### src/rtl/mips_bus_pkg.sv
// Shared types and lane constants for the MIPS Avalon load/store unit.
package mips_bus_pkg;

  // Access size encoding carried on ch_size.
  typedef enum logic [2:0] {
    SZ_BYTE = 3'd0,
    SZ_HALF = 3'd1,
    SZ_WORD = 3'd2,
    SZ_LWL  = 3'd3,
    SZ_LWR  = 3'd4
  } size_t;

  // Bus master sequencing states.
  typedef enum logic [1:0] {
    IDLE = 2'd0,
    BUS  = 2'd1,
    RESP = 2'd2
  } lsu_state_t;

  localparam logic [3:0]  BE_NONE  = 4'h0;
  localparam logic [3:0]  BE_BYTE  = 4'h1;
  localparam logic [3:0]  BE_HALF  = 4'h3;
  localparam logic [3:0]  BE_WORD  = 4'hF;
  localparam logic [31:0] ALL_ONES = 32'hFFFF_FFFF;

  // Bit shift corresponding to a byte lane index.
  function automatic logic [4:0] lane_shift(input logic [1:0] k);
    return {k, 3'b000};
  endfunction

endpackage

### src/rtl/mips_lane_align.sv
// Combinational byte-lane steering: byteenable, store positioning, load
// extraction/merge and legality of a (size, alignment, direction) tuple.
module mips_lane_align
  import mips_bus_pkg::*;
(
  input  logic [2:0]  size_i,
  input  logic [1:0]  k_i,
  input  logic        we_i,
  input  logic        sext_i,
  input  logic [31:0] wdata_i,   // store data, or old rt for LWL/LWR
  input  logic [31:0] rdata_i,   // raw bus read data
  output logic [3:0]  be_o,
  output logic [31:0] wdata_o,
  output logic [31:0] result_o,
  output logic        illegal_o
);

  logic [4:0]  sh_lo_s;   // 8*k
  logic [4:0]  sh_hi_s;   // 8*(3-k)
  logic [31:0] lane_s;    // read data with lane k moved to bit 0

  assign sh_lo_s = lane_shift(k_i);
  assign sh_hi_s = lane_shift(2'd3 - k_i);
  assign lane_s  = rdata_i >> sh_lo_s;

  // Decode size into lanes, data steering and the illegal flag.
  always_comb begin
    be_o      = BE_NONE;
    wdata_o   = wdata_i;
    result_o  = rdata_i;
    illegal_o = 1'b0;
    case (size_i)
      SZ_BYTE: begin
        be_o     = BE_BYTE << k_i;
        wdata_o  = wdata_i << sh_lo_s;
        result_o = sext_i ? {{24{lane_s[7]}}, lane_s[7:0]} : {24'h000000, lane_s[7:0]};
      end
      SZ_HALF: begin
        illegal_o = k_i[0];
        be_o      = BE_HALF << k_i;
        wdata_o   = wdata_i << sh_lo_s;
        result_o  = sext_i ? {{16{lane_s[15]}}, lane_s[15:0]} : {16'h0000, lane_s[15:0]};
      end
      SZ_WORD: begin
        illegal_o = (k_i != 2'd0);
        be_o      = BE_WORD;
        wdata_o   = wdata_i;
        result_o  = rdata_i;
      end
      SZ_LWL: begin
        // Low k+1 memory bytes land in the top of rt; rest of rt kept.
        illegal_o = we_i;
        be_o      = BE_WORD >> (2'd3 - k_i);
        result_o  = (rdata_i << sh_hi_s) | (wdata_i & ~(ALL_ONES << sh_hi_s));
      end
      SZ_LWR: begin
        // Memory bytes k..3 land in the bottom of rt; rest of rt kept.
        illegal_o = we_i;
        be_o      = BE_WORD << k_i;
        result_o  = (rdata_i >> sh_lo_s) | (wdata_i & ~(ALL_ONES >> sh_lo_s));
      end
      default: begin
        illegal_o = 1'b1;
        be_o      = BE_NONE;
      end
    endcase
  end

endmodule

### src/rtl/mips_avalon_lsu.sv
// Multi-channel Avalon-MM master: round-robin arbitration, one transfer in
// flight, lane alignment via mips_lane_align, optional waitrequest watchdog.
module mips_avalon_lsu
  import mips_bus_pkg::*;
#(
  parameter int N_CH    = 2,
  parameter int ADDR_W  = 32,
  parameter int TIMEOUT = 0
) (
  input  logic                 clk,
  input  logic                 reset,
  input  logic [N_CH-1:0]      ch_req,
  input  logic [N_CH-1:0]      ch_we,
  input  logic [N_CH*ADDR_W-1:0] ch_addr,
  input  logic [N_CH*3-1:0]    ch_size,
  input  logic [N_CH-1:0]      ch_sext,
  input  logic [N_CH*32-1:0]   ch_wdata,
  output logic [31:0]          ch_rdata,
  output logic [N_CH-1:0]      ch_done,
  output logic [N_CH-1:0]      ch_err,
  output logic [ADDR_W-1:0]    address,
  output logic                 read,
  output logic                 write,
  input  logic                 waitrequest,
  output logic [31:0]          writedata,
  output logic [3:0]           byteenable,
  input  logic [31:0]          readdata
);

  localparam int CH_W  = (N_CH > 1) ? $clog2(N_CH) : 1;
  localparam int CNT_W = (TIMEOUT > 0) ? $clog2(TIMEOUT + 1) : 1;
  localparam logic [CNT_W-1:0] CNT_LAST = (TIMEOUT > 0) ? CNT_W'(TIMEOUT - 1) : '0;
  localparam logic [CH_W-1:0]  RR_INIT  = CH_W'(N_CH - 1);
  localparam logic [N_CH-1:0]  CH_ONE   = N_CH'(1);

  lsu_state_t        state_q, state_d;
  logic [CH_W-1:0]   rr_q, rr_d;
  logic [CH_W-1:0]   sel_q, sel_d;
  logic              we_q, we_d;
  logic [2:0]        size_q, size_d;
  logic [1:0]        k_q, k_d;
  logic              sext_q, sext_d;
  logic [31:0]       old_q, old_d;
  logic              errf_q, errf_d;
  logic [CNT_W-1:0]  cnt_q, cnt_d;
  logic              read_q, read_d;
  logic              write_q, write_d;
  logic [ADDR_W-1:0] address_q, address_d;
  logic [3:0]        be_q, be_d;
  logic [31:0]       wdata_q, wdata_d;
  logic [N_CH-1:0]   done_q, done_d;
  logic [N_CH-1:0]   err_q, err_d;
  logic [31:0]       rdata_q, rdata_d;

  logic              grant_valid_s;
  logic [CH_W-1:0]   grant_s;
  logic [ADDR_W-1:0] cand_addr_s;
  logic [2:0]        cand_size_s;
  logic              cand_we_s;
  logic              cand_sext_s;
  logic [31:0]       cand_wdata_s;

  logic [2:0]        al_size_s;
  logic [1:0]        al_k_s;
  logic              al_we_s;
  logic              al_sext_s;
  logic [31:0]       al_old_s;
  logic [3:0]        al_be_s;
  logic [31:0]       al_wdata_s;
  logic [31:0]       al_result_s;
  logic              al_illegal_s;

  // Round-robin search starting one past the last granted channel.
  always_comb begin
    grant_valid_s = 1'b0;
    grant_s       = rr_q;
    for (int i = 1; i <= N_CH; i++) begin
      if (!grant_valid_s && ch_req[(int'(rr_q) + i) % N_CH]) begin
        grant_valid_s = 1'b1;
        grant_s       = CH_W'((int'(rr_q) + i) % N_CH);
      end
    end
  end

  assign cand_addr_s  = ch_addr[int'(grant_s)*ADDR_W +: ADDR_W];
  assign cand_size_s  = ch_size[int'(grant_s)*3 +: 3];
  assign cand_we_s    = ch_we[grant_s];
  assign cand_sext_s  = ch_sext[grant_s];
  assign cand_wdata_s = ch_wdata[int'(grant_s)*32 +: 32];

  // The aligner sees the candidate while idle, the latched request otherwise.
  assign al_size_s = (state_q == IDLE) ? cand_size_s      : size_q;
  assign al_k_s    = (state_q == IDLE) ? cand_addr_s[1:0] : k_q;
  assign al_we_s   = (state_q == IDLE) ? cand_we_s        : we_q;
  assign al_sext_s = (state_q == IDLE) ? cand_sext_s      : sext_q;
  assign al_old_s  = (state_q == IDLE) ? cand_wdata_s     : old_q;

  mips_lane_align u_align (
    .size_i    (al_size_s),
    .k_i       (al_k_s),
    .we_i      (al_we_s),
    .sext_i    (al_sext_s),
    .wdata_i   (al_old_s),
    .rdata_i   (readdata),
    .be_o      (al_be_s),
    .wdata_o   (al_wdata_s),
    .result_o  (al_result_s),
    .illegal_o (al_illegal_s)
  );

  // Next-state and registered-output computation for the bus FSM.
  always_comb begin
    state_d   = state_q;
    rr_d      = rr_q;
    sel_d     = sel_q;
    we_d      = we_q;
    size_d    = size_q;
    k_d       = k_q;
    sext_d    = sext_q;
    old_d     = old_q;
    errf_d    = errf_q;
    cnt_d     = cnt_q;
    read_d    = read_q;
    write_d   = write_q;
    address_d = address_q;
    be_d      = be_q;
    wdata_d   = wdata_q;
    rdata_d   = rdata_q;
    done_d    = '0;
    err_d     = '0;
    case (state_q)
      IDLE: begin
        if (grant_valid_s) begin
          rr_d   = grant_s;
          sel_d  = grant_s;
          we_d   = cand_we_s;
          size_d = cand_size_s;
          k_d    = cand_addr_s[1:0];
          sext_d = cand_sext_s;
          old_d  = cand_wdata_s;
          cnt_d  = '0;
          if (al_illegal_s) begin
            errf_d  = 1'b1;
            state_d = RESP;
          end else begin
            errf_d    = 1'b0;
            state_d   = BUS;
            address_d = {cand_addr_s[ADDR_W-1:2], 2'b00};
            be_d      = al_be_s;
            wdata_d   = al_wdata_s;
            read_d    = ~cand_we_s;
            write_d   = cand_we_s;
          end
        end else begin
          state_d = IDLE;
        end
      end
      BUS: begin
        if (!waitrequest) begin
          read_d  = 1'b0;
          write_d = 1'b0;
          state_d = RESP;
          if (read_q) begin
            rdata_d = al_result_s;
          end else begin
            rdata_d = rdata_q;
          end
        end else if ((TIMEOUT > 0) && (cnt_q == CNT_LAST)) begin
          read_d  = 1'b0;
          write_d = 1'b0;
          errf_d  = 1'b1;
          state_d = RESP;
        end else begin
          cnt_d = cnt_q + CNT_W'(1);
        end
      end
      RESP: begin
        state_d = IDLE;
        if (errf_q) begin
          err_d = CH_ONE << sel_q;
        end else begin
          done_d = CH_ONE << sel_q;
        end
      end
      default: begin
        state_d = IDLE;
        read_d  = 1'b0;
        write_d = 1'b0;
      end
    endcase
  end

  // State and output registers; reset drops read/write immediately.
  always_ff @(posedge clk or posedge reset) begin
    if (reset) begin
      state_q   <= IDLE;
      rr_q      <= RR_INIT;
      sel_q     <= '0;
      we_q      <= 1'b0;
      size_q    <= 3'd0;
      k_q       <= 2'd0;
      sext_q    <= 1'b0;
      old_q     <= 32'h0;
      errf_q    <= 1'b0;
      cnt_q     <= '0;
      read_q    <= 1'b0;
      write_q   <= 1'b0;
      address_q <= '0;
      be_q      <= 4'h0;
      wdata_q   <= 32'h0;
      rdata_q   <= 32'h0;
      done_q    <= '0;
      err_q     <= '0;
    end else begin
      state_q   <= state_d;
      rr_q      <= rr_d;
      sel_q     <= sel_d;
      we_q      <= we_d;
      size_q    <= size_d;
      k_q       <= k_d;
      sext_q    <= sext_d;
      old_q     <= old_d;
      errf_q    <= errf_d;
      cnt_q     <= cnt_d;
      read_q    <= read_d;
      write_q   <= write_d;
      address_q <= address_d;
      be_q      <= be_d;
      wdata_q   <= wdata_d;
      rdata_q   <= rdata_d;
      done_q    <= done_d;
      err_q     <= err_d;
    end
  end

  assign ch_rdata   = rdata_q;
  assign ch_done    = done_q;
  assign ch_err     = err_q;
  assign address    = address_q;
  assign read       = read_q;
  assign write      = write_q;
  assign writedata  = wdata_q;
  assign byteenable = be_q;

endmodule

### config.mk
export PLATFORM = asap7
export DESIGN_NAME = mips_avalon_lsu
export DESIGN_NICKNAME = d
export VERILOG_FILES = /design/src/rtl/mips_bus_pkg.sv /design/src/rtl/mips_lane_align.sv /design/src/rtl/mips_avalon_lsu.sv
export SDC_FILE = /design/constraint.sdc
export NUM_CORES = 1
export LEC_CHECK = 0
export BUFFER_PORTS_ARGS = -buffer_cell BUFx2_ASAP7_75t_R
export CORE_MARGIN = 1
export CORE_UTILIZATION = 52
export CORNER = BC
export CTS_BUF_LIST = BUFx8_ASAP7_75t_R
export DETAILED_ROUTE_END_ITERATION = 7
export GPL_ROUTABILITY_DRIVEN = 0
export PLACE_DENSITY = 0.81
export SETUP_SLACK_MARGIN = 15.0
export SYNTH_ARGS = -nofsm -noshare
export SYNTH_HDL_FRONTEND = slang
export SYNTH_SLANG_ARGS = --single-unit
export TNS_END_PERCENT = 1
### constraint.sdc
# times in ps, capacitances in fF
create_clock -name clk -period 430 [get_ports clk]
set_input_delay 86 -clock clk [delete_from_list [all_inputs] [get_ports clk]]
set_output_delay 86 -clock clk [all_outputs]
set_load 3 [all_outputs]
-- After elaboration in Yosys (flattened, before gate mapping)
Index checks and enable logic that the tools add are counted.
- bits in registers: 148
- bits in latches: 0
- memories kept: 0
- logic and storage cells: 110
- ROM bits: 0
- input port bits: 175
- output and inout bits: 106
- memory bits (writable): 0
- eq/ne operators: 9
- shift-type cells: 13
- bitwise logic cells: 12
- $lt $le $gt $ge: 3
- mux-type cells: 41
- add/subtract/negate cells: 3
- $mul: 1
- reductions and logical operators: 11
- div/mod/pow operators: 0
- operator list (cell ; count):
    32-bit two-way mux ; 4
    32-bit one-hot mux with 4 select lines ; 1
    64-bit by 7-bit variable part select with 32-bit output ; 2
    32-bit AND ; 2
    32-bit NOT ; 2
    32-bit OR ; 2
    32-bit by 5-bit left shift with 32-bit output ; 2
    32-bit by 5-bit left shift with 32-bit output, first input constant ; 1
    32-bit by 5-bit right shift with 32-bit output ; 1
    32-bit by 5-bit right shift with 32-bit output, first input constant ; 1
    1-bit two-way mux ; 22
    4-bit one-hot mux with 5 select lines ; 1
    2-bit two-way mux ; 8
    3-bit by 2-bit equality test with 1-bit output, second input constant ; 2
    2-bit by 3-bit < comparator with 1-bit output, second input constant ; 2
    2-bit != test, second input constant ; 3
    1-bit one-hot mux with 3 select lines ; 2
    3-bit AND reduction ; 2
    6-bit by 4-bit variable part select with 3-bit output ; 1
    1-bit NOT ; 4
    1-bit one-hot mux with 4 select lines ; 1
    2-bit one-hot mux with 2 select lines ; 1
    4-bit AND reduction ; 1
    2-bit OR reduction ; 2
    21 further kinds ; 23

-- Logic depth before layout (Yosys ltp)
Gate-level depths: netlist of run 1.
- depth after elaboration: 18
- depth in mapped cells: 12
- mapped depth without buffers: 8

-- Cells and area by module
From an unflattened synthesis of run 1, not the netlist that was laid out.
- cell total of the unflattened synthesis: 1249
- area total of the unflattened synthesis: 154.694 sq um
- modules (own cells, without submodules) (module ; times used ; cells each ; seq. area each (sq um) ; area each (sq um)):
    mips_avalon_lsu ; 1 ; 847 ; 56.104 ; 114.730
    mips_lane_align ; 1 ; 402 ; 0.000 ; 39.964

-- Least setup slack after synthesis of run 1
OpenSTA, ideal clock, no wires.
- kind: input to register
- start: input ch_req[1]
- end: register wdata_q[14] (netlist: writedata[14])
- stages: 11
- buffers on the path: 3
- library setup time: 14.7 ps
- data arrival time: 307.5 ps
- data required time: 415.3 ps
- slack: 107.9 ps
- cell sequence: INVx1 > NAND2x1 > BUFx2 > AO21x1 > AO32x1 > BUFx3 > AO21x1 > AOI22x1 > BUFx2 > AO31x2 > OA21x2
- cells in the longest elaborated chain, start to end: 15
- elaborated cells between the ends (all ways): 35
- those cells by class: mul: 1; eq/ne: 4; shift: 4; mux: 18; bitwise: 1; reduce/logical: 7
- ends and longest elaborated chain (what ; RTL line ; RTL):
    start: declaration ; mips_avalon_lsu.sv:12 ; input logic [N_CH-1:0] ch_req,
    1-bit two-way mux (not written as such) (3 in a row) ; mips_avalon_lsu.sv:78 ; if (!grant_valid_s && ch_req[(int'(rr_q) + i) % N_CH]) begin
    1-bit two-way mux ; mips_avalon_lsu.sv:78 ;
    1-bit logical NOT ; mips_avalon_lsu.sv:78 ;
    1-bit logical AND ; mips_avalon_lsu.sv:78 ;
    1-bit two-way mux ; mips_avalon_lsu.sv:78 ;
    1-bit by 2-bit multiplier with 3-bit output ; mips_avalon_lsu.sv:86 ; assign cand_size_s = ch_size[int'(grant_s)*3 +: 3];
    6-bit by 4-bit variable part select with 3-bit output ; mips_avalon_lsu.sv:86 ;
    3-bit two-way mux ; mips_avalon_lsu.sv:92 ; assign al_size_s = (state_q == IDLE) ? cand_size_s : size_q;
    3-bit by 2-bit equality test with 1-bit output / 3-bit equality test (equally long branches) ; mips_lane_align.sv:32 ; case (size_i)
    2-bit OR reduction (no source line) ; -- ;
    1-bit one-hot mux with 4 select lines ; mips_lane_align.sv:32 ;
    1-bit NOT (no source line) ; -- ;
    3-bit AND reduction (no source line) ; -- ;
    end signal: assignment ; mips_avalon_lsu.sv:229 ; wdata_q <= wdata_d;
    end: declaration ; mips_avalon_lsu.sv:50 ; logic [31:0] wdata_q, wdata_d;
Parallel ways exist; a longest one is shown, timed or not. The select of a mux whose other input is x is not followed.
A chain may end at the register's enable or synchronous reset.

-- Worst setup path after layout of run 1
- start: register state_q[0]
- end: register wdata_q[7] (netlist: writedata[7])
- cells in the longest elaborated chain, start to end: 7
- elaborated cells between the ends (all ways): 18
- those cells by class: eq/ne: 4; shift: 1; mux: 6; bitwise: 1; reduce/logical: 6
- ends and longest elaborated chain (what ; RTL line ; RTL):
    start: declaration ; mips_avalon_lsu.sv:36 ; lsu_state_t state_q, state_d;
    start signal: assignment ; mips_avalon_lsu.sv:215 ; state_q <= state_d;
    2-bit logical NOT (*) ; -- ;
    3-bit two-way mux ; mips_avalon_lsu.sv:92 ;
    3-bit by 2-bit equality test with 1-bit output / 3-bit equality test (equally long branches) ; mips_lane_align.sv:32 ;
    2-bit OR reduction (no source line) ; -- ;
    1-bit one-hot mux with 4 select lines ; mips_lane_align.sv:32 ;
    1-bit NOT (no source line) ; -- ;
    3-bit AND reduction (no source line) ; -- ;
Mark *: on every way between the ends. The rest lies on a longest branch, timed or not.

==> flow_summary_export.csv, run 1 <==
group,metric,value,unit
grt,grt_pass1_vias,13000,
detailed_routing,avgRoutedWirePerCell,2.63,µm
yosys,avgSynthCellArea,0.132,µm²
power,total_power,5.17,mW
timing,slew_headroom,0.310,
critical_path,critical_path.max_fanout,70,
timing,tns,0,ps
finish,drive_gt1_frac,0.408,
cts,cts-root-buf,"BUFx8",
detailed_routing,drc,0,
yosys,synth_top_cell_area_share,0.335,
cts,numCtsBuffers,17,
status,outcome,"finished, final reports clean",
critical_path,crit_top_cell,"NAND2x2",
place,pre_cts_ws,29.1,ps
detailed_routing,drtPass1Iterations,4,
min_path,hold_depth,1,
yosys,synth_top_cell_by_area,"DFFASRHQNx1",
critical_path,reg2reg_depth,9,
grt,track_usage,0.139,
detailed_routing,drtIter0Drc,605,
timing,setup_ws,31.8,ps
detailed_routing,via_per_inst,8.21,
finish,fin_nets,1790,
yosys,ys_ff_latch,148,
critical_path,crit_family,"simple AND/OR/NAND/NOR gates",
finish,area_growth,17.9,%
critical_path,path_class,"reg -> reg",
detailed_routing,vias,14500,
detailed_routing,drt-total-wl,4630,µm
yosys,synth_cells,1265,
critical_path,r2r_end,"writedata[7]$_DFFE_PP0P_",
finish,insertedDiodeCount,0,
cts,cts_tree,"done",
timing,tightest_slew,221,ps
cts,cts_setup_buffers,0,
cts,cts_buffer_depth,2,
yosys,synth.distinct_cells,40,
critical_path,path_cells,"NAND2x2, NAND2x2, OA31x2, AND2x2, AO21x1, NAND2x2, BUFx6f, AND5x1, AO21x1",
critical_path,cp-end-kind,"flop",
cts,cts.sinks,148,
die,fp.dieArea,397,µm²
die,boundaryPins,281,
power,power_leakage,101,nW
yosys,ys_seq_area_frac,0.335,
die,die_w,19.9,µm
power,pwr_density_cell,26200,nW/µm²
critical_path,worst_setup_path_start_kind,"flop",
job,drv_cap,0,
cts,cts_resized,0,
cts,cts_hold_buffers,0,
critical_path,critPathArrivalTime,434,ps
yosys,yosysWarnings,1,
grt,grt_pass1_wl,6890,µm
finish,n_fill_cell,1726,
cts,path_clk_slew,15,ps
timing,period_needed,398,ps
place,port_buffers,278,
power,vdd_drop_max,0.00892,V
cts,htreeDepth,4,
place,dp.final_hpwl,3450,µm
die,core-area,319,µm²
critical_path,crit_slowest_cell,"DFFASRHQNx1",
grt,gr-total-overflow,0,
die,initial_utilization,0.525,
critical_path,r2r_start,"state_q[0]$_DFFE_PP0P_",
detailed_routing,antenna_left,0,
die,fp-row-count,66,
timing,setup_viol,0,
timing,rsz0062_at_grt,"false",
grt,grt_max_degree,72,
timing,clock_skew,4.45,ps
critical_path,required,466,ps
min_path,hold_end,"size_q[0]$_DFFE_PP0P_",
timing,fin_hold_ws,39.0,ps
timing,finalHoldViolCount,0,
critical_path,crit_buf_inv,1,
min_path,hold_start,"size_q[0]$_DFFE_PP0P_",
cts,clk_latency,50,ps
critical_path,r2r_slack,32,ps
yosys,synthTopCellsByArea,"DFFASRHQNx1 34%, NAND2x1 8.7%, OA21x2 7.9%, BUFx2 4.6%, OA31x2 4.3%",
timing,post-route-period-util,0.926,
critical_path,slowest_delay,66,ps
min_path,min_path_type,"reg -> reg",
timing,fmax,2510,MHz
die,die_h,19.9,µm
timing,maxSlewViolCount,0,
yosys,syn-cell-area,167,µm²
-- Yosys cell counts, drive strengths merged --
cell / n
OA22: 11
AOI22: 1
NAND2: 168
OR3: 22
AO21: 82
AOI21: 48
OR4: 3
TIEHI: 1
AND2: 60
AO222: 3
AOI221: 1
AO31: 26
AND5: 39
INV: 119
NOR3: 2
OA222: 8
AND3: 65
OAI21: 6
NOR2: 14
AO221: 31
AO33: 1
NAND3: 2
OA211: 28
BUF: 118
AND4: 17
OA31: 33
DFFASRHQN: 148
OA21: 130
AO32: 25
XNOR2: 1
TIELO: 1
OAI22: 8
AO22: 19
OR2: 24
-- worst reg2reg max path, delay by kind of cell, from the launching register on --
family | cells | stage delay [ps]
buffers and inverters | 1 | 28
flip-flops | 1 | 66
AO/OA/AOI/OAI | 3 | 86
AND/OR/NAND/NOR | 5 | 205
-- through the flow --
stage | cell area, µm² | instances | utilization
after floorplan | 174 | 1413 | -
after global routing | 197 | 1760 | 0.619
after detailed placement | 191 | 1728 | 0.601
final | 197 | 1760 | 0.619
after CTS | 197 | 1760 | 0.619
after global placement | 191 | 1728 | 0.601
-- cell type report --
class                   instances  area [µm²]  area share
flip-flops and latches        148        56.1       0.284
clock inverters                15        2.84      0.0144
clock buffers                  17        2.97      0.0151
repair buffers                301        22.6       0.115
well taps                     132        3.85      0.0195
inverters                     119        5.23      0.0265
tie cells                     150        6.56      0.0333
multi-input cells             878        97.1       0.492
-- worst max-delay path by stage --
stage / start / end / slack [ps] / cells after the start
floorplan: ch_req[1] / writedata[14]$_DFFE_PP0P_ / 108 / 11
global placement: ch_req[1] / writedata[24]$_DFFE_PP0P_ / 35 / 10
detailed placement: ch_req[1] / writedata[8]$_DFFE_PP0P_ / 29 / 10
CTS: state_q[0]$_DFFE_PP0P_ / writedata[30]$_DFFE_PP0P_ / 52 / 9
global route: state_q[0]$_DFFE_PP0P_ / writedata[7]$_DFFE_PP0P_ / 30 / 9
finish: state_q[0]$_DFFE_PP0P_ / writedata[7]$_DFFE_PP0P_ / 32 / 9
-- cell families after synthesis --
kind of cell    share of synthesized area
flops                               0.335
compound gates                      0.349
xor+xnor                         0.000959
buf+inv                            0.0844
simple gates                        0.230
other cells                      0.000523
-- cell usage in the layout (no fill, tap or decap), types with 48 or more instances in the layout --
| cell type | instances |
|---|---|
| AND2x2 | 59 |
| AND3x1 | 65 |
| AO21x1 | 82 |
| AOI21x1 | 48 |
| BUFx2 | 278 |
| DFFASRHQNx1 | 148 |
| INVx1 | 118 |
| NAND2x1 | 164 |
| OA21x2 | 130 |
| TIEHIx1 | 148 |
-- report_power, final --
group | switching [mW] | leakage (nW) | internal, mW
logic | 2.05 | 79.4 | 1.57
clock network | 0.243 | 3.95 | 0.209
registers | 0.177 | 17.8 | 0.913
total | 2.47 | 101 | 2.69
-- flip-flops by register name (all words and copies together), names as in the netlist --
name / count
old_q: 32
ch_err: 2
ch_done: 2
write: 1
byteenable: 4
address: 30
rr_q: 1
sel_q: 1
read: 1
we_q: 1
sext_q: 1
errf_q: 1
state_q: 2
size_q: 3
k_q: 2
ch_rdata: 32
writedata: 32
-- routing by layer --
layer  part of all wire  GRT usage  wire, µm
M7                    0          0         0
M6                    0          0         0
M5                0.058     0.0458       270
M4                 0.15     0.0471       714
M3                 0.48      0.277      2210
M2                 0.31      0.312      1440
No activity file was read; power rests on OpenSTA's default activity.
==> inputs of run 2 (changes only) <==
CORE_UTILIZATION = 33   (was 52)
PLACE_DENSITY = 0.63   (was 0.81)
==> run 2 against run 1 <==
Effect of this change: sequential share of layout area about the same; final cell count is 2.4% higher; register-to-register slack got worse by 5 ps; fmax is 1.4% lower; power rose by 0.87%; sequential power is essentially flat; via count up 0.42%; design area rose by 0.16%; worst setup slack worse by 5.5 ps; largest power group unchanged.
==> flow_summary_export.csv, run 2 (same netlist as run 1, synthesis figures left out) <==
group,metric,value,unit
cts,cts_hold_buffers,0,
job,drv_cap,0,
cts,htreeDepth,4,
place,dp.cells,1770,
detailed_routing,wl_m4,645,µm
finish,fin_nets,1798,
critical_path,required,476,ps
critical_path,critPathArrivalTime,450,ps
cts,cts_tree,"done",
die,die_h,24.5,µm
detailed_routing,via_per_inst,8.05,
cts,cts_resized,0,
cts,cts_buffer_depth,2,
power,clockPowerShare,0.083,
detailed_routing,antenna_left,0,
detailed_routing,m3WireLength,2500,µm
grt,grt_pass1_vias,12900,
detailed_routing,drt-total-wl,5290,µm
detailed_routing,avgRoutedWirePerCell,2.94,µm
status,outcome,"finished, final reports clean",
power,vdd_drop_max,0.00920,V
power,pwr_density_cell,26400,nW/µm²
detailed_routing,drtIter0Drc,466,
die,boundaryPins,281,
power,p_int,2.72,mW
grt,grt_max_degree,60,
finish,final_common_cell,"BUFx2",
die,core-area,503,µm²
cts,cts_setup_buffers,0,
grt,grt_pass1_wl,7730,µm
place,dp.final_hpwl,3980,µm
finish,final_cell_mix,"278 x BUFx2, 164 x NAND2x1, 148 x DFFASRHQNx1, 148 x TIEHIx1, 130 x OA21x2",
finish,insertedDiodeCount,0,
finish,area_growth,18.1,%
cts,cts.sinks,148,
timing,tightest_slew,154,ps
power,pwr-share-seq,0.208,
timing,fmax,2480,MHz
power,power_leakage,102,nW
power,power.switching,2.49,mW
detailed_routing,top_layer_used,"M7",
timing,maxSlewViolCount,0,
grt,gr-total-overflow,0,
timing,finalHoldViolCount,0,
timing,rsz0062_at_grt,"false",
finish,multi_input_area,97.1,µm²
timing,setup_viol,0,
timing,slew_headroom,0.519,
critical_path,critical_path.max_fanout,40,
detailed_routing,vias,14500,
power,pwr-share-comb,0.709,
finish,seq_area,56.1,µm²
detailed_routing,drc,0,
die,initial_utilization,0.332,
critical_path,cp-end-kind,"flop",
die,fp-row-count,83,
finish,drive_gt1_frac,0.410,
grt,track_usage,0.104,
finish,stdcell_count,1802,
die,die_w,24.5,µm
critical_path,worst_setup_path_start_kind,"flop",
timing,post-route-period-util,0.939,
cts,path_clk_slew,15,ps
die,fp.dieArea,601,µm²
cts,clk_latency,55,ps
power,swShare,0.477,
cts,cts-root-buf,"BUFx8",
timing,tns,0,ps
power,total_power,5.21,mW
critical_path,path_class,"reg -> reg",
timing,period_needed,404,ps
cts,numCtsBuffers,17,
timing,clock_skew,6.73,ps
detailed_routing,m2_length,1870,µm
place,port_buffers,278,
finish,n_fill_cell,2565,
min_path,min_path_type,"reg -> reg",
detailed_routing,drtPass1Iterations,4,
run 2: changes by cell type in the layout (fill, tap and decap cells not counted), sizes merged:
cell,previous run,this run
BUF,318,328
INV,128,132
CKINVDC,6,0
run 2: routing by layer:
layer	up-vias	track usage
M7	-	0.000923
M6	4	0
M5	10	0.0374
M4	236	0.0454
M3	1158	0.200
M2	7990	0.229
M1	5117	-
run 2: power groups by stage:
stage	Sequential, mW	Clock [mW]	Combinational, mW
3_3_place_gp	1.10	0	3.64
4_1_cts	1.09	0.435	3.67
5_1_grt	1.10	0.452	3.81
2_1_floorplan	1.08	0	3.09
6_report	1.09	0.430	3.70
3_5_place_dp	1.10	0	3.66
run 2: worst max-delay path, stage by stage, from the launching register on:
cell         delay (ps)
DFFASRHQNx1          65
NAND2x2              47
NAND2x2              33
OA31x2               45
AO32x1               31
AO21x1               18
AOI22x1              41
BUFx6f               31
AND5x1               39
AOI21x1               8
run 2: stage by stage:
stage	utilization	hold WS, ps	worst slack (ps)	instance area (µm²)
global route	0.393	39.7	17.8	198
detailed placement	0.384	39.1	37.9	193
finish	0.393	39.3	26.3	198
floorplan	-	37.5	108	174
global placement	0.384	38.9	41.0	193
CTS	0.393	39.3	38.1	198
run 2: layout make-up:
class	count	area share
Clock buffer	19	0.0168
Timing Repair Buffer	309	0.119
Tie cell	150	0.0332
Clock inverter	13	0.00502
Sequential cell	148	0.284
Inverter	119	0.0265
Multi-Input combinational cell	878	0.491
Tap cell	166	0.0245
run 2: path summary, 6_finish.rpt:
path                                         from                  endpoint  slack (ps)  cells past startpoint
max                        state_q[0]$_DFFE_PP0P_   address[17]$_DFFE_PP0P_          26                      9
max reg2reg                state_q[0]$_DFFE_PP0P_   address[17]$_DFFE_PP0P_          26                      9
max in group asynchronous                   reset   address[28]$_DFFE_PP0P_         291                      3
min reg2reg                address[4]$_DFFE_PP0P_    address[4]$_DFFE_PP0P_          39                      1
min in group asynchronous                   reset  writedata[6]$_DFFE_PP0P_          56                      2
min                        address[4]$_DFFE_PP0P_    address[4]$_DFFE_PP0P_          39                      1
